### config.mk
export PLATFORM = asap7
export DESIGN_NAME = mmio_uart_tx
export DESIGN_NICKNAME = d
export VERILOG_FILES = /design/src/rtl/mmio_uart_tx.sv
export SDC_FILE = /design/constraint.sdc
export NUM_CORES = 1
export LEC_CHECK = 0
export ABC_AREA = 1
export ABC_CLOCK_PERIOD_IN_PS = 330
export BUFFER_PORTS_ARGS = -buffer_cell BUFx2_ASAP7_75t_R
export CORE_ASPECT_RATIO = 1.1
export CORE_MARGIN = 1.2
export CORE_UTILIZATION = 30
export CORNER = TC
export CTS_CLUSTER_DIAMETER = 40
export DETAILED_ROUTE_END_ITERATION = 10
export PLACE_DENSITY_LB_ADDON = 0.05
export SYNTH_ARGS = -nofsm -noshare
export SYNTH_HDL_FRONTEND = slang
export SYNTH_SLANG_ARGS = --single-unit
### constraint.sdc
# times in ps, capacitances in fF
create_clock -name clk -period 330 [get_ports clk]
set_input_delay 33 -clock clk [delete_from_list [all_inputs] [get_ports clk]]
set_output_delay 33 -clock clk [all_outputs]
set_load 2 [all_outputs]
### src/rtl/mmio_uart_tx.sv
// Memory-mapped 8N1 serial transmitter: DATA stores feed a byte FIFO that a
// serializer drains LSB first; STATUS loads report FIFO/serializer state.
module mmio_uart_tx #(
  parameter int unsigned CLKS_PER_BIT = 16,
  parameter int unsigned FIFO_DEPTH   = 4,
  parameter logic [31:0] ADDR_DATA    = 32'h0000_0100,
  parameter logic [31:0] ADDR_STATUS  = 32'h0000_0104
) (
  input  logic        clk,
  input  logic        rst,
  input  logic        we,
  input  logic        re,
  input  logic [31:0] addr,
  input  logic [31:0] wdata,
  output logic [31:0] rdata,
  output logic        tx,
  output logic        busy
);

  localparam int unsigned BCW = $clog2(CLKS_PER_BIT);
  localparam int unsigned PW  = $clog2(FIFO_DEPTH);
  localparam logic [BCW-1:0] BC_LAST  = BCW'(CLKS_PER_BIT - 1);
  localparam logic [BCW-1:0] BC_ONE   = BCW'(1);
  localparam logic [PW:0]    CNT_FULL = (PW+1)'(FIFO_DEPTH);
  localparam logic [PW:0]    CNT_ONE  = (PW+1)'(1);
  localparam logic [PW-1:0]  PTR_ONE  = PW'(1);

  typedef enum logic [1:0] {S_IDLE, S_START, S_DATA, S_STOP} state_e;

  state_e        state_q;
  logic [7:0]    mem_q [FIFO_DEPTH];
  logic [PW-1:0] wp_q, rp_q;
  logic [PW:0]   cnt_q, cnt_d;
  logic          ovf_q, ovf_d;
  logic [7:0]    sh_q;
  logic [BCW-1:0] bc_q;
  logic [2:0]    bi_q;
  logic          tx_q;
  logic [31:0]   rdata_q;

  logic empty, full, tx_active, push, push_ok, pop, bit_end, stat_rd;
  logic unused_wdata;

  assign empty     = (cnt_q == '0);
  assign full      = (cnt_q == CNT_FULL);
  assign tx_active = (state_q != S_IDLE);
  assign bit_end   = (bc_q == BC_LAST);
  assign push      = we && (addr == ADDR_DATA);
  assign stat_rd   = re && (addr == ADDR_STATUS);
  assign pop       = !empty && ((state_q == S_IDLE) || ((state_q == S_STOP) && bit_end));
  // A full FIFO still accepts a byte when the serializer pops on the same edge.
  assign push_ok   = push && (!full || pop);
  assign unused_wdata = ^wdata[31:8];

  assign tx    = tx_q;
  assign busy  = tx_active | ~empty;
  assign rdata = rdata_q;

  always_comb begin
    cnt_d = cnt_q;
    if (push_ok && !pop)      cnt_d = cnt_q + CNT_ONE;
    else if (pop && !push_ok) cnt_d = cnt_q - CNT_ONE;
    ovf_d = (ovf_q && !stat_rd) || (push && !push_ok);
  end

  always_ff @(posedge clk) begin
    if (push_ok) mem_q[wp_q] <= wdata[7:0];
  end

  always_ff @(posedge clk) begin
    if (!rst) begin
      wp_q    <= '0;
      rp_q    <= '0;
      cnt_q   <= '0;
      ovf_q   <= 1'b0;
      rdata_q <= '0;
    end else begin
      if (push_ok) wp_q <= wp_q + PTR_ONE;
      if (pop)     rp_q <= rp_q + PTR_ONE;
      cnt_q <= cnt_d;
      ovf_q <= ovf_d;
      if (re) rdata_q <= stat_rd ? {27'b0, ovf_q, full, empty, tx_active, busy} : '0;
    end
  end

  always_ff @(posedge clk) begin
    if (!rst) begin
      state_q <= S_IDLE;
      sh_q    <= '0;
      bc_q    <= '0;
      bi_q    <= '0;
      tx_q    <= 1'b1;
    end else begin
      case (state_q)
        S_IDLE: begin
          if (pop) begin
            sh_q    <= mem_q[rp_q];
            bc_q    <= '0;
            bi_q    <= '0;
            tx_q    <= 1'b0;
            state_q <= S_START;
          end
        end
        S_START: begin
          if (bit_end) begin
            bc_q    <= '0;
            tx_q    <= sh_q[0];
            state_q <= S_DATA;
          end else begin
            bc_q <= bc_q + BC_ONE;
          end
        end
        S_DATA: begin
          if (bit_end) begin
            bc_q <= '0;
            sh_q <= {1'b0, sh_q[7:1]};
            if (bi_q == 3'd7) begin
              tx_q    <= 1'b1;
              state_q <= S_STOP;
            end else begin
              bi_q <= bi_q + 3'd1;
              tx_q <= sh_q[1];
            end
          end else begin
            bc_q <= bc_q + BC_ONE;
          end
        end
        S_STOP: begin
          if (bit_end) begin
            bc_q <= '0;
            if (pop) begin
              sh_q    <= mem_q[rp_q];
              bi_q    <= '0;
              tx_q    <= 1'b0;
              state_q <= S_START;
            end else begin
              tx_q    <= 1'b1;
              state_q <= S_IDLE;
            end
          end else begin
            bc_q <= bc_q + BC_ONE;
          end
        end
        default: begin
          tx_q    <= 1'b1;
          state_q <= S_IDLE;
        end
      endcase
    end
  end

endmodule

==> results of run 1 <==
[per-stage QoR]
stage                     setup slack (ps)  cell area, um^2  total power, W  hold slack, ps
after global placement               28.49            59.47       0.0005444           51.45
after detailed placement             26.93            59.47       0.0005445           51.59
after global routing                 17.05            62.20       0.0007680           2.330
after CTS                            28.76            62.20       0.0007469           4.712
after floorplan                      35.19            55.51       0.0005071           37.46
final                                30.64            62.20       0.0007387           7.645
[cells in the mapped netlist, drive strengths merged]
master	count	share of area
NOR2	42	0.069
OAI21	41	0.088
OR3	9	0.015
BUF	45	0.080
OA21	17	0.032
AO21	8	0.013
NAND2	79	0.14
AO32	8	0.017
OAI22	1	0.0027
NOR3	1	0.0054
AOI22	7	0.019
NAND3	2	0.0083
TIELO	1	0.00080
INV	73	0.061
OR2	4	0.0064
AND5	2	0.0043
OR4	1	0.0021
AOI21	15	0.032
AND3	16	0.026
XOR2	2	0.0059
AO221	2	0.0054
AND2	12	0.020
OA211	1	0.0021
DFFHQN	65	0.35
[layer usage]
metal / GRT usage / wire [um]
M2: 0.1066 / 420
M3: 0.09301 / 452
M4: 0.02351 / 71
M5: 0.02397 / 50
M6: 0 / 0
M7: 0 / 0
[flip-flops by register name, indices dropped and copies added (netlist names), named ones only]
name	flops
state_q	2
ovf_q	1
mem_q	32
bi_q	3
rdata	5
cnt_q	3
tx	1
sh_q	8
rp_q	2
bc_q	4
wp_q	2
[final cells by class]
class	count	area, um^2
clock buffers	14	1.997
well taps	102	2.974
repair buffers	75	5.949
fillers	918	113.3
flip-flops and latches	65	18.95
tie cells	27	1.181
inverters	73	3.324
multi-input cells	270	27.67
clock inverters	2	0.1458
[critical path, cell delays in order, from the launching register on]
cell	delay [ps]
DFFHQNx1	71
AND2x4	32
AOI21x1	25
NOR2x1	23
NAND2x2	27
INVx3	22
BUFx3	33
AO221x1	36
AOI21x1	13
[logic make-up (layout without fill, tap and decap cells)]
kind of cell              Yosys count  count (layout)  synth area share
other                               1              27         0.0008045
xor gates and xnor gates            2               2          0.005900
AOI/OAI and AO/OA                 100             100            0.2110
and+or+nand+nor                   168             168            0.2920
buffers and inverters             118             164            0.1416
DFF                                65              65            0.3486
[power groups by stage]
stage	Combinational (W)	Sequential (W)	Clock [W]
2_1_floorplan	0.000212	0.000295	0
3_3_place_gp	0.000248	0.000297	0
3_5_place_dp	0.000248	0.000297	0
4_1_cts	0.000250	0.000286	0.000210
5_1_grt	0.000261	0.000287	0.000219
6_report	0.000246	0.000286	0.000206
[worst min path at each step]
stage,start,endpoint,slack [ps],cells after the start
3_3_place_gp,mem_q[1][7],mem_q[1][7],51,1
5_1_grt,wdata[2],mem_q[1][2],2,4
2_1_floorplan,wdata[5],mem_q[1][5],37,2
3_5_place_dp,mem_q[1][7],mem_q[1][7],52,1
6_report,rst,sh_q[3],8,3
4_1_cts,wdata[2],mem_q[1][2],5,4
==> results.md, run 1 <==
- Commonest non-fill, non-tap cell in the layout: NAND2x1
- WL final: 994 um
- Post-CTS setup buffer count: 0
- Critical path startpoint: state_q[1]
- Number of routed nets with antenna violations: 0
- Post-route minimum period: 299.4 ps
- Syn avg cell area: 0.1198 um^2
- Setup crit end kind: register
- I/O Buffers: 50
- Fraction of layout cells with a size suffix above 1: 0.2738
- CTS tree: done
- Clock skew: 3.591 ps
- R2R Path End: sh_q[1]
- Die height: 16.52 um
- Slew Viols, Final: 0
- Vias in the first global route: 3332
- Reg power frac: 0.387
- Worst-path clk slew: 22 ps
- CTS H-tree depth: 3
- Drt wl/cell: 1.583 um
- Fin crit share: 0.9071
- Initial Util: 0.3098
- Total track usage: 0.05022
- Cts hold-fix bufs: 8
- Vias: 3411
- Post-CTS resize count: 0
- Psw: 0.0002522 W
- Sink Count: 65
- Lkg Pwr: 55.99 nW
- Final Hold Viols: 0
- R2r setup slk: 31 ps
- Flops & latches, synth: 65
- Critical R2R Launch: state_q[1]
- Util after Layout: 0.3544
- GR Overflow Total: 0
- Req. time, crit path: 380 ps
- Sequential share of the synthesized area: 0.3486
- Largest net degree at the start of global routing: 22
- CP max FO: 7
- Max-Cap Viols: 0
- Placed cells: 604
- HP Class: input pin to register
- Switching part of the total power: 0.3414
- Placeable core region: 175.5 um^2
- Antenna cell count: 0
- Cells after Synth: 454
- IO Pins: 102
- Residual DRC: 0
- HPWL after DPL: 772.2 um
- First-pass GRT wire length: 1565 um
- Nets: 589
- Clock Power Share: 0.280
- First-pass DRT Iterations: 4
- Clock Latency Late Sink: 63 ps
- Internal Pwr Total: 0.0004864 W
- Final setup TNS: 0 ps
- Pwr/cell area: 11880 nW/um^2
- Comb pwr share: 0.333
- Rows: 51
- Initial DRC Count: 33
- YS warnings: 1
- CP arrival: 349 ps
- Reg2Reg Depth: 8
- Outcome: complete, no violations
- Setup Crit Path Kind: register to register
- Unrepaired setup endpoints after global routing: no
- DIE AREA: 251.7 um^2
- Max clock buf depth: 2
- Setup violators final: 0
- Syn-to-layout area delta: 14.40%
- Die X: 15.24 um
- Netlist cell types: 35
- Total CTS buffers: 9
- Final Non-Filler Cells: 628
- Critical Path End: sh_q[1]
- Worst-Margin Slew: 72.80 ps
- Slew Limit Headroom: 0.7725
- Peak supply drop: 2.162 mV
- CTS root buf: BUFx4
- Cell Area, Synth: 54.37 um^2
- Peak Freq: 3340 MHz
- Startpoint types: register
- GP Congestion: 0.5151
- Commonest non-fill, non-tap cells in the layout: NAND2x1, INVx1, DFFHQNx1
- Via density: 5.432
Note: power is estimated with default switching activity, not from simulation.
==> inputs of run 2 (changes only) <==
--- a/config.mk
+++ b/config.mk
@@ -14,7 +14,9 @@
 export CORNER = TC
 export CTS_CLUSTER_DIAMETER = 40
 export DETAILED_ROUTE_END_ITERATION = 10
-export PLACE_DENSITY_LB_ADDON = 0.05
+export GPL_TIMING_DRIVEN = 0
+export PLACE_DENSITY = 0.54
 export SYNTH_ARGS = -nofsm -noshare
 export SYNTH_HDL_FRONTEND = slang
 export SYNTH_SLANG_ARGS = --single-unit
+export TNS_END_PERCENT = 20
==> run 2 against run 1 <==
Sequential cell count unchanged. Register-to-register slack worse by 15 ps. Worst setup slack worse by 15 ps. Clock skew rose by 0.44 ps. Maximum frequency decreased by 4.8%. Highest routed layer unchanged.
==> results.md, run 2 (synthesis gave the netlist of run 1 again) <==
- Outcome: complete, no violations
- Pre-CTS setup slack: 11.75 ps
- Peak Freq: 3179 MHz
- CTS H-tree depth: 3
- CP max FO: 10
- IO Pins: 102
- Initial DRC Count: 63
- Slew Limit Headroom: 0.7158
- Clock Latency Late Sink: 62 ps
- HP Class: input pin to register
- Vias in the first global route: 3655
- Final WS setup: 15.45 ps
- Sink Count: 65
- Final setup TNS: 0 ps
- Placeable core region: 175.5 um^2
- DIE AREA: 251.7 um^2
- Fillers: 906
- Fin crit share: 0.9532
- Post-CTS setup buffer count: 0
- Initial Util: 0.3098
- CP Cell Sequence: NOR3x2, AOI21x1, OAI21x1, NAND3x2, INVx3, AND3x2, BUFx12f, BUFx12f, NAND2x2, OAI21x1
- GP Congestion: 0.5238
- Largest register FFs: 32
- Commonest non-fill, non-tap cell in the layout: BUFx2
- Number of cells on the critical path: 10
- Peak supply drop: 2.349 mV
- Startpoint types: register
- Pwr/cell area: 10950 nW/um^2
- R2r setup slk: 15 ps
- Vias: 3607
- Util after Layout: 0.3665
- CP max-delay cell: DFFHQNx2
- CP arrival: 364 ps
- Syn-to-layout area delta: 18.29%
- Largest net degree at the start of global routing: 11
- Die height: 16.52 um
- Reg2Reg Depth: 10
- Die X: 15.24 um
- Nets: 616
- CTS root buf: BUFx4
- Crit-path max cell delay: 77 ps
- Hold Path End: mem_q[1][5]
- Critical path startpoint: bc_q[1]
- First-pass DRT Iterations: 3
- Lkg Pwr: 60.83 nW
- Slew Viols, Final: 0
- Req. time, crit path: 379 ps
- Unrepaired setup endpoints after global routing: no
- Final Hold Viols: 0
- Commonest non-fill, non-tap cells in the layout: BUFx2, NAND2x1, INVx1
- Via density: 5.515
- Final Instance Area: 64.31 um^2
- Number of routed nets with antenna violations: 0
- GR Overflow Total: 0
- Setup Crit Path Kind: register to register
- Residual DRC: 0
- Max clock buf depth: 2
- Worst-path clk slew: 22 ps
- Rows: 51
- Post-DP Area: 62.05 um^2
- Antenna cell count: 0
- Hold path depth: 4
- CTS tree: done
- WL final: 988 um
- Total track usage: 0.05144
- Biggest register: mem_q
- Fraction of layout cells with a size suffix above 1: 0.3098
- Total CTS buffers: 9
- R2R Path End: mem_q[1][6]
- Setup violators final: 0
- CP delay by family, top: simple AND/OR/NAND/NOR gates
- Worst-Margin Slew: 90.93 ps
- Post-route minimum period: 314.5 ps
- Hold Startpoint: wdata[5]
- Critical R2R Launch: bc_q[1]
- HPWL after DPL: 768.8 um
- Drt wl/cell: 1.511 um
- Clock skew: 4.036 ps
- First-pass GRT wire length: 1656 um
- Setup crit end kind: register
- Crit path buffers/inverters: 3
- I/O Buffers: 49
- Max-Cap Viols: 0
## run 2: worst max path at each step
stage,to,slack [ps]
6_report,mem_q[1][6],15
3_3_place_gp,mem_q[3][6],12
5_1_grt,mem_q[1][6],0.6
2_1_floorplan,cnt_q[0],35
4_1_cts,mem_q[3][6],13
3_5_place_dp,mem_q[3][5],12
## run 2: stage by stage
stage / hold slack [ps] / cells / power (W)
finish: 9.316 / 654 / 0.0007040
global route: 5.840 / 654 / 0.0007308
CTS: 7.104 / 654 / 0.0007106
detailed placement: 51.70 / 631 / 0.0005472
global placement: 51.39 / 631 / 0.0005456
floorplan: 37.46 / 480 / 0.0005071
## run 2: per-layer routing
metal	track usage	wire, um
M7	0	0
M6	0	0
M5	0.02066	47
M4	0.02367	74
M3	0.09655	448
M2	0.1114	417
## run 2: layout make-up
type / count / area, um^2 / share of cell area
clock inverter: 1 / 0.07290 / 0.001134
sequential: 65 / 18.97 / 0.2949
timing repair buffer: 57 / 4.155 / 0.06461
tie: 27 / 1.181 / 0.01836
clock buffer: 14 / 1.589 / 0.02471
inverter: 73 / 3.324 / 0.05169
buffer: 45 / 4.374 / 0.06801
tap: 102 / 2.974 / 0.04625
multi-input combinational: 270 / 27.67 / 0.4303
## run 2: report_power, final
part / switching (W) / internal (W) / leakage [nW]
Combinational: 0.000147 / 0.000102 / 44.6
Clock: 0.0000828 / 0.0000847 / 2.00
Sequential: 0.0000168 / 0.000270 / 14.3
## run 2: worst reg2reg max path, stage by stage, from the launching register on
cell and delay [ps]:
DFFHQNx2 77, NOR3x2 26, AOI21x1 24, OAI21x1 36, NAND3x2 27, INVx3 12
AND3x2 32, BUFx12f 21, BUFx12f 26, NAND2x2 13, OAI21x1 8
## run 2: repair_timing
item / 4_1_cts / 5_1_grt
hold endpoints to repair: 22 / 0
setup endpoints to repair: 0 / 12
hold buffers: 8 / 0
gates resized for setup: 0 / 1
==> inputs of run 3 (changes only) <==
--- a/config.mk
+++ b/config.mk
@@ -6,7 +6,7 @@
 export NUM_CORES = 1
 export LEC_CHECK = 0
 export ABC_AREA = 1
-export ABC_CLOCK_PERIOD_IN_PS = 330
+export ABC_CLOCK_PERIOD_IN_PS = 350
 export BUFFER_PORTS_ARGS = -buffer_cell BUFx2_ASAP7_75t_R
 export CORE_ASPECT_RATIO = 1.1
 export CORE_MARGIN = 1.2
==> constraint.sdc (replaced) <==
# times in ps, capacitances in fF
create_clock -name clk -period 350 [get_ports clk]
set_input_delay 35 -clock clk [delete_from_list [all_inputs] [get_ports clk]]
set_output_delay 35 -clock clk [all_outputs]
set_load 2 [all_outputs]
==> run 3 against run 2 <==
Non-clock buffer count unchanged. Clock skew about the same. Combinational power down 6%. First-iteration DRC count unchanged. Sequential cell count unchanged. Core utilization about the same. Clock power down 5%. Maximum frequency down 1.2%. Die area unchanged. Critical endpoint unchanged.
==> results.md, run 3 (synthesis gave the netlist of run 1 again) <==
- Rows: 51
- Vias in the first global route: 3655
- HP Class: input pin to register
- R2R Path End: mem_q[1][6]
- Hold Path End: mem_q[1][5]
- CTS H-tree depth: 3
- Setup Crit Path Kind: register to register
- HPWL after DPL: 768.8 um
- CTS root buf: BUFx4
- Fraction of layout cells with a size suffix above 1: 0.3080
- Post-DP Area: 62.05 um^2
- Drt wl/cell: 1.511 um
- Outcome: complete, no violations
- Total CTS buffers: 9
- Syn-to-layout area delta: 18.26%
- Final Instance Area: 64.30 um^2
- Via density: 5.515
- Final setup TNS: 0 ps
- Max clock buf depth: 2
- Startpoint types: register
- CTS tree: done
- Initial Util: 0.3098
- Reg2Reg Depth: 10
- Antenna cell count: 0
- Lkg Pwr: 60.78 nW
- Slew Limit Headroom: 0.7158
- R2r setup slk: 32 ps
- Hold path depth: 4
- Post-CTS resize count: 0
- Vias: 3607
- Peak supply drop: 2.215 mV
- Final Non-Filler Cells: 654
- Die height: 16.52 um
- Post-CTS setup buffer count: 0
- Largest net degree at the start of global routing: 11
- Setup crit end kind: register
- Req. time, crit path: 408 ps
- DIE AREA: 251.7 um^2
- Commonest non-fill, non-tap cells in the layout: BUFx2, NAND2x1, INVx1
- Largest register FFs: 32
- Total track usage: 0.05144
- Peak Freq: 3140 MHz
- First-pass DRT Iterations: 3
- Nets: 616
- Sink Count: 65
- Post-route minimum period: 318.5 ps
- Number of routed nets with antenna violations: 0
- Clock Latency Late Sink: 62 ps
- Slew Viols, Final: 0
- Biggest register: mem_q
- Worst-path clk slew: 22 ps
- First-pass GRT wire length: 1656 um
- Unrepaired setup endpoints after global routing: no
- Setup violators final: 0
- CP max FO: 10
- Fin crit share: 0.9100
- Critical R2R Launch: bc_q[1]
- Commonest non-fill, non-tap cell in the layout: BUFx2
- Hold Startpoint: wdata[5]
- Util after Layout: 0.3664
- Worst-Margin Slew: 90.93 ps
- CP arrival: 376 ps
- Critical path startpoint: bc_q[1]
- Placed cells: 631
- Die X: 15.24 um
- Residual DRC: 0
- Placeable core region: 175.5 um^2
- I/O Buffers: 49
- GR Overflow Total: 0
- Initial DRC Count: 63
- Pwr/cell area: 10320 nW/um^2
- Clock skew: 4.054 ps
- WL final: 988 um
- WHS: 11.32 ps
- Max-Cap Viols: 0
- GP Congestion: 0.5238
- IO Pins: 102
- Final Hold Viols: 0
[run 3: cell types whose count changed in the layout (fill, tap and decap cells not counted)]
cell      previous run  this run
DFFHQNx1            64        65
DFFHQNx2             1         0
[run 3: per-layer routing]
| metal | vias to the layer above | routed length (um) | share of wire | global-route usage |
|---|---|---|---|---|
| M4 | 46 | 74 | 0.075 | 0.02367 |
| M6 | 0 | 0 | 0 | 0 |
| M5 | 0 | 47 | 0.048 | 0.02066 |
| M2 | 1871 | 417 | 0.42 | 0.1114 |
| M7 | - | 0 | 0 | 0 |
| M1 | 1569 | - | - | - |
| M3 | 121 | 448 | 0.45 | 0.09655 |
[run 3: metrics by stage]
stage / setup WS [ps] / power (W)
after floorplan: 55.19 / 0.0004782
after global placement: 32.37 / 0.0005144
after detailed placement: 31.75 / 0.0005159
after CTS: 33.06 / 0.0006700
after global routing: 14.77 / 0.0006890
final: 31.50 / 0.0006636
[run 3: critical path: stages, from the launching register on]
cell and delay (ps):
DFFHQNx1 77, NOR3x2 34, AOI21x1 31, OAI21x1 29, NAND3x2 36, INVx3 11, AND3x2 21, BUFx12f 20
BUFx12f 23, NAND2x2 13, OAI21x1 11
[run 3: where the power goes]
group	leakage, nW	switching [W]	internal [W]
clock	2.00	0.0000780	0.0000799
combinational	44.6	0.000138	0.0000965
sequential	14.2	0.0000158	0.000255
total	60.8	0.000232	0.000431
[run 3: layout make-up]
| type | count | area [um^2] |
|---|---|---|
| multi-input combinational | 270 | 27.67 |
| clock buffer | 14 | 1.589 |
| inverter | 73 | 3.324 |
| clock inverter | 1 | 0.07290 |
| timing repair buffer | 57 | 4.155 |
| tap | 102 | 2.974 |
| sequential | 65 | 18.95 |
| buffer | 45 | 4.374 |
| fill | 906 | 111.2 |
| tie | 27 | 1.181 |
[run 3: what timing repair did]
action / in CTS / in global routing
setup endpoints to repair: 0 / 0
hold buffers: 8 / 0
hold endpoints to repair: 14 / 0
[run 3: how the worst max path moves through the flow]
stage / slack [ps] / cells past startpoint / endpoint
after floorplan: 55 / 9 / cnt_q[0]
after global placement: 32 / 9 / mem_q[3][6]
after detailed placement: 32 / 9 / mem_q[3][5]
after CTS: 33 / 9 / mem_q[3][6]
after global routing: 15 / 10 / mem_q[1][6]
final: 32 / 10 / mem_q[1][6]
